`src/rtl/uart_tx_arb_pkg.sv`:
```
// Shared state encodings and owner width for the uart transmit arbiter.
package uart_tx_arb_pkg;

   localparam int OWNER_W = 3;

   typedef enum logic [1:0] {
      ST_IDLE  = 2'd0,
      ST_START = 2'd1,
      ST_DRAIN = 2'd2
   } arb_state_e;

endpackage

```
`src/rtl/uart_tx_arb_rr_pick.sv`:
```
// Combinational round-robin picker: first set request after last_i, wrapping mod N.
module rr_pick
   import uart_tx_arb_pkg::*;
#(
   parameter int N = 4
) (
   input  logic [N-1:0]       req_i,
   input  logic [OWNER_W-1:0] last_i,
   output logic               valid_o,
   output logic [OWNER_W-1:0] idx_o
);

   localparam int                 OW1   = OWNER_W + 1;
   localparam logic [OWNER_W:0]   N_EXT = OW1'(N);

   logic [2*N-1:0]     req_dbl;
   logic [N-1:0]       req_rot;
   logic [OWNER_W:0]   shamt;
   logic [OWNER_W-1:0] off;
   logic [OWNER_W:0]   sum;
   logic [OWNER_W-1:0] wrap;

   // Rotate so bit 0 is the requester right after the last grant.
   assign req_dbl = {req_i, req_i};
   assign shamt   = {1'b0, last_i} + OW1'(1);
   assign req_rot = N'(req_dbl >> shamt);

   always_comb begin
      valid_o = 1'b0;
      off     = '0;
      for (int j = N - 1; j >= 0; j--) begin
         if (req_rot[j]) begin
            valid_o = 1'b1;
            off     = j[OWNER_W-1:0];
         end
      end
   end

   assign sum   = {1'b0, last_i} + {1'b0, off} + OW1'(1);
   assign wrap  = OWNER_W'(sum - N_EXT);
   assign idx_o = (sum >= N_EXT) ? wrap : sum[OWNER_W-1:0];

endmodule

```
`src/rtl/uart_tx_arb.sv`:
```
// Round-robin arbiter sharing one uart transmitter among N byte producers.
// Define UART_ARB_TIMEOUT_EN to abandon a send the uart never accepts (pulses err).
module uart_tx_arb
   import uart_tx_arb_pkg::*;
#(
   parameter int N        = 4,
   parameter int W        = 8,
   parameter int TimeoutW = 12
) (
   input  logic               clk,
   input  logic               reset_n,
   input  logic [N-1:0]       req,
   input  logic [N*W-1:0]     data,
   output logic [N-1:0]       ack,
   output logic [W-1:0]       din,
   output logic               send,
   input  logic               txbusy,
   output logic               busy,
   output logic [OWNER_W-1:0] owner,
   output logic               err
);

   localparam logic [OWNER_W-1:0] LAST_RST = OWNER_W'(N - 1);

   if (N < 2 || N > 8 || W < 1 || TimeoutW < 2) begin : g_bad_param
      $error("uart_tx_arb: N must be 2..8, W >= 1, TimeoutW >= 2");
   end

   arb_state_e         state_q, state_d;
   logic [W-1:0]       din_q, din_d;
   logic               send_q, send_d;
   logic [N-1:0]       ack_q, ack_d;
   logic [OWNER_W-1:0] owner_q, owner_d;
   logic [OWNER_W-1:0] last_q, last_d;
   logic               pick_vld;
   logic [OWNER_W-1:0] pick_idx;

   rr_pick #(.N(N)) u_pick (
      .req_i   (req),
      .last_i  (last_q),
      .valid_o (pick_vld),
      .idx_o   (pick_idx)
   );

`ifdef UART_ARB_TIMEOUT_EN
   logic [TimeoutW-1:0] tmo_q, tmo_d;
   logic [TimeoutW-1:0] tmo_inc;
   logic                tmo_hit;
   logic                err_q, err_d;

   // Give up in the START cycle whose increment would reach all-ones.
   assign tmo_inc = tmo_q + TimeoutW'(1);
   assign tmo_hit = &tmo_inc;
   assign err     = err_q;

   always_ff @(posedge clk or negedge reset_n) begin
      if (!reset_n) begin
         tmo_q <= '0;
         err_q <= 1'b0;
      end else begin
         tmo_q <= tmo_d;
         err_q <= err_d;
      end
   end
`else
   assign err = 1'b0;
`endif

   always_ff @(posedge clk or negedge reset_n) begin
      if (!reset_n) begin
         state_q <= ST_IDLE;
         din_q   <= '0;
         send_q  <= 1'b0;
         ack_q   <= '0;
         owner_q <= '0;
         last_q  <= LAST_RST;
      end else begin
         state_q <= state_d;
         din_q   <= din_d;
         send_q  <= send_d;
         ack_q   <= ack_d;
         owner_q <= owner_d;
         last_q  <= last_d;
      end
   end

   always_comb begin
      state_d = state_q;
      case (state_q)
         ST_IDLE: begin
            if (pick_vld) state_d = ST_START;
         end
         ST_START: begin
            if (txbusy) begin
               state_d = ST_DRAIN;
            end
`ifdef UART_ARB_TIMEOUT_EN
            else if (tmo_hit) begin
               state_d = ST_IDLE;
            end
`endif
         end
         ST_DRAIN: begin
            if (!txbusy) state_d = ST_IDLE;
         end
         default: state_d = ST_IDLE;
      endcase
   end

   // txbusy already high on entry to START is taken as acceptance.
   always_comb begin
      din_d   = din_q;
      send_d  = send_q;
      ack_d   = '0;
      owner_d = owner_q;
      last_d  = last_q;
`ifdef UART_ARB_TIMEOUT_EN
      tmo_d   = tmo_q;
      err_d   = 1'b0;
`endif
      case (state_q)
         ST_IDLE: begin
            send_d = 1'b0;
            if (pick_vld) begin
               send_d  = 1'b1;
               owner_d = pick_idx;
               last_d  = pick_idx;
`ifdef UART_ARB_TIMEOUT_EN
               tmo_d   = '0;
`endif
               for (int i = 0; i < N; i++) begin
                  if (pick_idx == i[OWNER_W-1:0]) begin
                     din_d    = data[i*W +: W];
                     ack_d[i] = 1'b1;
                  end
               end
            end
         end
         ST_START: begin
            if (txbusy) begin
               send_d = 1'b0;
            end
`ifdef UART_ARB_TIMEOUT_EN
            else if (tmo_hit) begin
               send_d = 1'b0;
               err_d  = 1'b1;
            end else begin
               tmo_d = tmo_inc;
            end
`endif
         end
         ST_DRAIN: begin
            send_d = 1'b0;
         end
         default: begin
            send_d = 1'b0;
         end
      endcase
   end

   assign busy  = (state_q != ST_IDLE);
   assign din   = din_q;
   assign send  = send_q;
   assign ack   = ack_q;
   assign owner = owner_q;

endmodule
```
`config.mk`:
```
export PLATFORM = ihp-sg13g2
export DESIGN_NAME = uart_tx_arb
export DESIGN_NICKNAME = d
export VERILOG_FILES = /design/src/rtl/uart_tx_arb_pkg.sv /design/src/rtl/uart_tx_arb_rr_pick.sv /design/src/rtl/uart_tx_arb.sv
export SDC_FILE = /design/constraint.sdc
export NUM_CORES = 1
export LEC_CHECK = 0
export ABC_AREA = 1
export BUFFER_PORTS_ARGS = -buffer_cell sg13g2_buf_2
export CORE_MARGIN = 25
export CORE_UTILIZATION = 45
export DETAILED_ROUTE_END_ITERATION = 7
export PLACE_DENSITY_LB_ADDON = 0.08
export RECOVER_POWER = 50
export SYNTH_ARGS = -nofsm -noshare
export SYNTH_HDL_FRONTEND = slang
export SYNTH_SLANG_ARGS = --single-unit
```
`constraint.sdc`:
```
create_clock -name clk -period 1.4 [get_ports clk]
set_input_delay 0.35 -clock clk [delete_from_list [all_inputs] [get_ports clk]]
set_output_delay 0.35 -clock clk [all_outputs]
set_load 0.05 [all_outputs]
```
# After elaboration in Yosys (flattened, before gate mapping)
# Cells that the tools add are included.
# totals
out_inout_bits	18
latchBits	0
mem_count	0
elab_cells	53
reg_bits	21
in_bits	39
ramBits	0
mem_bits_ro	0
# op_classes
mul	0
reduce_logical	7
n_eq_ne	8
muxes	26
div_mod_pow	0
shifts	1
bitwise	0
n_lt_le_gt_ge	1
addsub	4
# ops
cell	n
8-bit two-way mux	4
2-bit two-way mux	7
1-bit two-way mux	10
4-bit two-way mux	2
8-bit by 4-bit right shift with 4-bit output	1
3-bit by 2-bit == test with 1-bit output, second input constant	2
2-bit inequality test, second input constant	3
2-bit one-hot mux with 3 select lines	1
3-bit AND reduction	2
3-bit by 1-bit adder with 4-bit output, second input constant	1
3-bit by 2-bit adder with 4-bit output	1
4-bit by 1-bit adder with 4-bit output, second input constant	1
4-bit by 3-bit >= comparator with 1-bit output, second input constant	1
4-bit nonzero test	1
3-bit by 1-bit == test with 1-bit output, second input constant	1
3-bit zero test	1
3-bit two-way mux	1
3-bit subtractor, second input constant	1
2-bit by 1-bit == test with 1-bit output, second input constant	1
2-bit == test, second input constant	1
2-bit zero test	1
1-bit one-hot mux with 2 select lines	1
2-bit AND reduction	1
2-bit nonzero test	1

# Longest topological paths before layout
# Gate-level depths: netlist (run 1).
# logic_depth
ltp_word	15
ltp_mapped	17

# Hierarchy
# A second synthesis (run 1) with hierarchy kept.
# unflattened
cells_unflattened	216
hier_area_um2	2587.3
# modules_own_cells
module	n_inst	cells_per_inst	area_per_inst_um2
uart_tx_arb	1	158	2064.8
rr_pick	1	58	522.5

# Least setup slack after synthesis (run 1)
# Ideal clock, no wire load.
# synth_timing
path_type	input to register
from	in req[1]
to	reg din_q[6], in the netlist din[6]
path_slack_ns	-0.018
required_time_ns	1.282
t_arrival_ns	1.301
stages	14
path_buffers	1
cell_sequence	nand2_1 nand3_1 a21oi_2 nand2_2 nand2_1 nand2_2 nand2_2 nand2_2 nor2b_2 buf_8 a21oi_2 nand2_2 nand2_2 nand2_1
# synth_via
elab_chain_cells	13
# synth_lines
element	line_no	text
from (decl)	uart_tx_arb.sv:12	input logic [N-1:0] req,
8-bit by 4-bit right shift with 4-bit output (*)	uart_tx_arb_rr_pick.sv:26	assign req_rot = N'(req_dbl >> shamt);
2-bit two-way mux (4 in a row)	uart_tx_arb_rr_pick.sv:32	if (req_rot[j]) begin
3-bit by 2-bit adder with 4-bit output	uart_tx_arb_rr_pick.sv:39	assign sum = {1'b0, last_i} + {1'b0, off} + OW1'(1);
4-bit by 1-bit adder with 4-bit output	uart_tx_arb_rr_pick.sv:39	
4-bit by 3-bit >= comparator with 1-bit output or 3-bit subtractor (tied branches)	uart_tx_arb_rr_pick.sv:41, uart_tx_arb_rr_pick.sv:40	
3-bit two-way mux	uart_tx_arb_rr_pick.sv:41	assign idx_o = (sum >= N_EXT) ? wrap : sum[OWNER_W-1:0];
3-bit by 1-bit == test with 1-bit output	uart_tx_arb.sv:132	if (pick_idx == i[OWNER_W-1:0]) begin
8-bit two-way mux (3 in a row)	uart_tx_arb.sv:132	
to (signal assigned)	uart_tx_arb.sv:79	din_q <= din_d;
to (decl)	uart_tx_arb.sv:30	logic [W-1:0] din_q, din_d;
# Every way passes the cells marked *; elsewhere a longest branch is shown, timed or not.
# A chain may end at the register's enable or synchronous reset.

# Worst setup path in the final report (run 1)
# layout_timing
from	reg last_q[0]
to	reg din_q[0], in the netlist din[0]
# layout_via
elab_chain_cells	14
# layout_lines
element	line_no	text
from (decl)	uart_tx_arb.sv:34	logic [OWNER_W-1:0] last_q, last_d;
from (signal assigned)	uart_tx_arb.sv:83	last_q <= last_d;
3-bit by 1-bit adder with 4-bit output	uart_tx_arb_rr_pick.sv:25	assign shamt = {1'b0, last_i} + OW1'(1);
8-bit by 4-bit right shift with 4-bit output	uart_tx_arb_rr_pick.sv:26	
2-bit two-way mux (4 in a row)	uart_tx_arb_rr_pick.sv:32	
3-bit by 2-bit adder with 4-bit output	uart_tx_arb_rr_pick.sv:39	
4-bit by 1-bit adder with 4-bit output	uart_tx_arb_rr_pick.sv:39	
4-bit by 3-bit >= comparator with 1-bit output or 3-bit subtractor (tied branches)	uart_tx_arb_rr_pick.sv:41, uart_tx_arb_rr_pick.sv:40	
3-bit two-way mux	uart_tx_arb_rr_pick.sv:41	
3-bit by 1-bit == test with 1-bit output	uart_tx_arb.sv:132	
8-bit two-way mux (3 in a row)	uart_tx_arb.sv:132	
# Several ways; a longest one is shown, not always the timed one.

==> reports/metrics.csv, run 1 <==
stage,metric,value,unit
route,wl_per_cell,20.2,um
clock_tree,hold_buffers,0,
logic_synthesis,synth_top_cell_by_area,dfrbpq_1,
timing,max_freq,674,MHz
route,ant_nets,0,
clock_tree,cts-buffers-inserted,5,
cells_and_area,final_cell_mix,"buf_2 (64), nand2_2 (41), buf_1 (38), nand2_1 (34), inv_1 (30)",
route,wirelength,6280,um
route,drcViolationCount,0,
die,fp.coreArea,5310,sq um
worst_setup_path,crit_fanout,6,
flow_run,drv_cap,0,
clock_tree,root_buffer,buf_4,
worst_setup_path,crit_path_end_kind,flip-flop,
timing,drv_fanout,0,
clock_tree,cts_tree,built,
cells_and_area,drive_gt1_share,49.2,%
clock_tree,clock_path_buffers,2,
logic_synthesis,synth_top_cells_by_area,"dfrbpq_1 (39%), nand2_1 (17%), nand3_1 (7.2%)",
timing,worst_slack,-83.8,ps
cells_and_area,fillers,297,
route,vias,1490,
placement,dp_hpwl,5080,um
die,die_w,125,um
timing,hold_viol,0,
timing,hold_ws,288,ps
worst_setup_path,critPathTopFamily,simple AND/OR/NAND/NOR gates,
cells_and_area,nNetsFinal,349,
clock_tree,htreeDepth,2,
worst_setup_path,cp_slowest_cell,dfrbpq_2,
timing,finClkSkew,7.14,ps
logic_synthesis,postSynthAreaPerCell,12.5,sq um
run_status,status,finished with violations,
cells_and_area,antenna_cells,0,
timing,grt_setup_unrepaired,yes,
die,num_rows,19,
worst_setup_path,path_buf_inv,3,
grt,grt_pass1_wl,10100,um
timing,tightest_slew,213,ps
route,drt_pass1_iterations,4,
worst_setup_path,crit_top_cell,nand2_2,
logic_synthesis,synth_top_area_share,39.0,%
placement,portBuffers,55,
timing,relSlewSlack,91.5,%
placement,gp_congestion,0.516,
die,die_area,15500,sq um
grt,antenna_found_initial,0,
logic_synthesis,synthCells,201,
timing,fin_crit_sh,106,%
worst_setup_path,path_class,flip-flop to flip-flop,
cells_and_area,syn_to_final_growth,50.0,%
worst_setup_path,cp.required,1480,ps
route,via_per_inst,4.79,
worst_setup_path,cp.arrival,1560,ps
logic_synthesis,synthesis.area,2510,sq um
timing,setup_viol,8,
route,first_iter_violations,62,
worst_hold_path,min_path_type,flip-flop to flip-flop,
grt,grt_max_degree,9,
cells_and_area,final_common_cell,buf_2,
grt,grt_overflow,0,
timing,fin_crit,1480,ps
worst_setup_path,startpoint_type,flip-flop,
worst_setup_path,crit_chain,buf_1 > nand2_2 > a21oi_2 > a21oi_2 > nand2b_1 > nand3_1 > nand2_2 > nand2_2 > nand2_2 > nor2b_2 > buf_8 > buf_16 > a21oi_2 > nand2_1 > nand2_1,
clock_tree,clock_sinks,20,
die,num_io_pins,57,
worst_setup_path,critical_path.max_stage_delay,220,ps
logic_synthesis,ys_seq_elements,20,
timing,report.final.slew_viol_count,0,
grt,first_global_vias,1527,
logic_synthesis,synth_cell_types,23,
die,die_h,125,um
die,tap_cells,0,
logic_synthesis,synthesis.nets,240,
run_status,violations,negative setup slack,
clock_tree,clkLatencyLatePin,190,ps
die,start_util,47.3,%
clock_tree,clk_pin_slew_worst_paths,40,ps
grt,grt.total_usage,5.76,%
logic_synthesis,yosys_warnings,1,
logic_synthesis,yosysSeqAreaShare,39.0,%
-- cells in the mapped netlist, drive strengths merged --
cell type   n
nand2      75
inv        35
a21oi      23
dfrbpq     20
nand3      20
nor2       10
buf         7
o21ai       3
nand2b      2
nor2b       2
and2        1
nand3b      1
tielo       1
xnor2       1
-- per-stage QoR --
stage          cell area, sq um  std cells  utilization (%)  setup TNS (ps)  setup WS (ps)
2_1_floorplan              2550        201                -               0           1.34
3_3_place_gp               3350        285             63.2           -1690           -210
3_5_place_dp               3350        285             63.2           -1890           -224
4_1_cts                    3640        307             68.6            -369          -57.5
5_1_grt                    3760        311             70.9           -1870           -199
6_report                   3760        311             70.9            -553          -83.8
-- cell type report --
cell class | count | area (sq um) | area share [%]
multi-input cells | 138 | 1380 | 36.7
repair buffers | 109 | 1090 | 29.0
flip-flops and latches | 20 | 983 | 26.1
inverters | 35 | 207 | 5.49
clock buffers | 8 | 94.3 | 2.51
tie cells | 1 | 7.26 | 0.193
-- worst paths after layout --
kind                                 start  depth (start not counted)          to  slack, ps
worst max register to register   last_q[0]                         15      din[0]        -80
worst min register to register  state_q[1]                          1  state_q[1]        290
min in group asynchronous          reset_n                          1      din[5]        470
max in group asynchronous          reset_n                          2   last_q[0]        640
worst min-delay path            state_q[1]                          1  state_q[1]        290
worst max-delay path             last_q[0]                         15      din[0]        -80
-- cell families (layout without fill, tap and decap cells) --
group / count (synthesis) / in the layout / synth area share, %
XOR/XNOR: 1 / 1 / 0.578
buffers and inverters: 42 / 152 / 11.1
other: 1 / 1 / 0.289
AO/OA/AOI/OAI: 26 / 26 / 12.0
flip-flops: 20 / 20 / 39.0
AND/OR/NAND/NOR: 111 / 111 / 37.0
-- metal layers --
layer   wire length (um)  up-vias  GRT usage (%)
Metal4               125        0              0
Metal3              2450       28           8.02
Metal1                 -      852              -
Metal5                 0        -              0
Metal2              3700      610           16.0
-- state kept, by name (all words and copies together) (netlist names) --
signal   cells
owner        3
send         1
state_q      2
last_q       2
ack          4
din          8
-- what timing repair did --
item,CTS,global route
pin swaps,19,18
gates resized for setup,18,23
endpoints found under the setup margin,9,17
setup buffers,14,10
Power of run 1 is left out: the tool's default activity adds up to more than one toggle a clock period on the data nets, which glitch-free logic cannot reach.
==> inputs of run 2 (changes only) <==
SETUP_SLACK_MARGIN = 0.2   (was default)
==> run 2 against run 1 <==
The run still ends with negative setup slack unresolved; sequential share of layout area increased by 0.46 points; maximum frequency decreased by 0.14%; first-iteration DRC count increased by 15%; wire length decreased by 1.4%; worst hold slack got worse by 1.4 ps; global-route usage decreased by 0.14 points; clock skew decreased by 3.2 ps; critical path depth unchanged; highest routed layer unchanged.
==> reports/metrics.csv, run 2 (synthesis results as in run 1) <==
stage,metric,value,unit,change
cells_and_area,fillers,302,,+1.7%
die,fp.coreArea,5310,sq um,unchanged
clock_tree,htreeDepth,2,,unchanged
die,num_rows,19,,unchanged
worst_setup_path,path_class,flip-flop to flip-flop,,
placement,place_inst,286,,+0.35%
cells_and_area,seq_area,982,sq um,-0.18%
run_status,violations,negative setup slack,,
clock_tree,clk_pin_slew_worst_paths,40,ps,about the same
cells_and_area,fin_cells,311,,unchanged
worst_hold_path,min_path_type,flip-flop to flip-flop,,
cells_and_area,largest_reg_flops,8,,unchanged
cells_and_area,final_cell_mix,"buf_2 (62), nand2_2 (45), buf_1 (43), inv_1 (30), nand2_1 (30)",,
grt,grt.total_usage,5.63,%,-0.14 points
timing,fin_crit,1490,ps,+2.09 ps
die,num_io_pins,57,,unchanged
cells_and_area,multi_input_area,1380,sq um,-0.26%
timing,drv_fanout,0,,unchanged
cells_and_area,antenna_cells,0,,unchanged
timing,report.final.slew_viol_count,0,,unchanged
placement,gp_congestion,0.510,,-1.2%
route,ant_nets,0,,unchanged
route,drcViolationCount,0,,unchanged
grt,grt_pass1_wl,9810,um,-2.4%
worst_setup_path,crit_path_end_kind,flip-flop,,
clock_tree,hold_buffers,0,,unchanged
route,first_iter_violations,71,,+15%
timing,worst_slack,-85.9,ps,-2.09 ps
cells_and_area,syn_to_final_growth,47.1,%,
route,vias,1474,,-1.1%
route,wirelength,6190,um,-1.4%
timing,tns,-601,ps,-47.2 ps
timing,grt_setup_unrepaired,yes,,
die,tap_cells,0,,unchanged
timing,tightest_slew,221,ps,+7.65 ps
clock_tree,clock_path_buffers,2,,unchanged
route,wl_per_cell,19.9,um,-1.4%
die,die_w,125,um,unchanged
worst_setup_path,cp.arrival,1560,ps,about the same
timing,setup_viol,8,,unchanged
timing,finClkSkew,3.92,ps,-3.22 ps
die,die_h,125,um,unchanged
flow_run,drv_cap,0,,unchanged
timing,relSlewSlack,91.2,%,-0.30 points
route,via_per_inst,4.74,,-1.1%
clock_tree,clock_sinks,20,,unchanged
grt,grt_overflow,0,,unchanged
clock_tree,root_buffer,buf_4,,
grt,first_global_vias,1493,,-2.2%
timing,hold_viol,0,,unchanged
die,start_util,47.3,%,unchanged
grt,grt_max_degree,9,,unchanged
die,die_area,15500,sq um,unchanged
worst_setup_path,cp.required,1480,ps,about the same
cells_and_area,nNetsFinal,349,,unchanged
timing,fin_crit_sh,106,%,+0.15 points
timing,hold_ws,287,ps,-1.42 ps
route,drt_pass1_iterations,4,,unchanged
placement,portBuffers,55,,unchanged
timing,max_freq,673,MHz,-0.14%
worst_setup_path,startpoint_type,flip-flop,,
cells_and_area,final_common_cell,buf_2,,
clock_tree,clkLatencyLatePin,190,ps,about the same
placement,dp_hpwl,5110,um,+0.44%
worst_setup_path,crit_fanout,8,,+2
clock_tree,cts-buffers-inserted,5,,unchanged
cells_and_area,drive_gt1_share,47.3,%,-1.9 points
run_status,status,finished with violations,,
grt,antenna_found_initial,0,,unchanged
clock_tree,cts_tree,built,,
-- run 2: critical path: stages, from the launching register on --
cell	delay, ps
dfrbpq_2	230
buf_2	100
nand2_2	40
a21oi_2	60
a21oi_2	90
nand2_2	60
nand2_2	40
nand2_2	50
xnor2_1	140
buf_1	110
nor2b_2	140
buf_8	120
buf_16	70
a21oi_2	50
nand2_2	40
nand2_2	40
-- run 2: what timing repair did --
action | CTS | global route
setup buffers | 11 | 6
gates resized for setup | 16 | 14
pin swaps | 15 | 14
setup endpoints to repair | 19 | 19
hold endpoints to repair | 0 | 0
-- run 2: through the flow --
step / util [%] / instance area, sq um / setup WS, ps
floorplan: - / 2570 / 4.45
CTS: 67.8 / 3600 / -58.3
detailed placement: 63.2 / 3350 / -251
global route: 69.5 / 3690 / -202
finish: 69.5 / 3690 / -85.9
global placement: 63.2 / 3350 / -238
-- run 2: worst paths after layout --
check	slack [ps]	from	to	cells past startpoint
setup reg to reg	-90	last_q[0]	din[0]	15
max in group asynchronous	620	reset_n	owner[0]	2
hold / removal	290	state_q[1]	state_q[1]	1
hold reg to reg	290	state_q[1]	state_q[1]	1
min in group asynchronous	510	reset_n	din[2]	1
setup / recovery	-90	last_q[0]	din[0]	15
-- run 2: cell type report --
type	count	area share [%]
tie	1	0.197
clock buffer	8	2.56
multi-input combinational	138	37.3
timing repair buffer	109	27.7
inverter	35	5.70
sequential	20	26.6
-- run 2: routing by layer --
| layer | GRT usage, % | vias to the layer above | share of wire [%] | wire, um |
|---|---|---|---|---|
| Metal5 | 0 | - | 0 | 0 |
| Metal4 | 0 | 0 | 1.0 | 65 |
| Metal3 | 7.41 | 15 | 37 | 2270 |
| Metal2 | 16.2 | 607 | 62 | 3860 |
| Metal1 | - | 852 | - | - |
Power of run 2 is left out for the same reason.
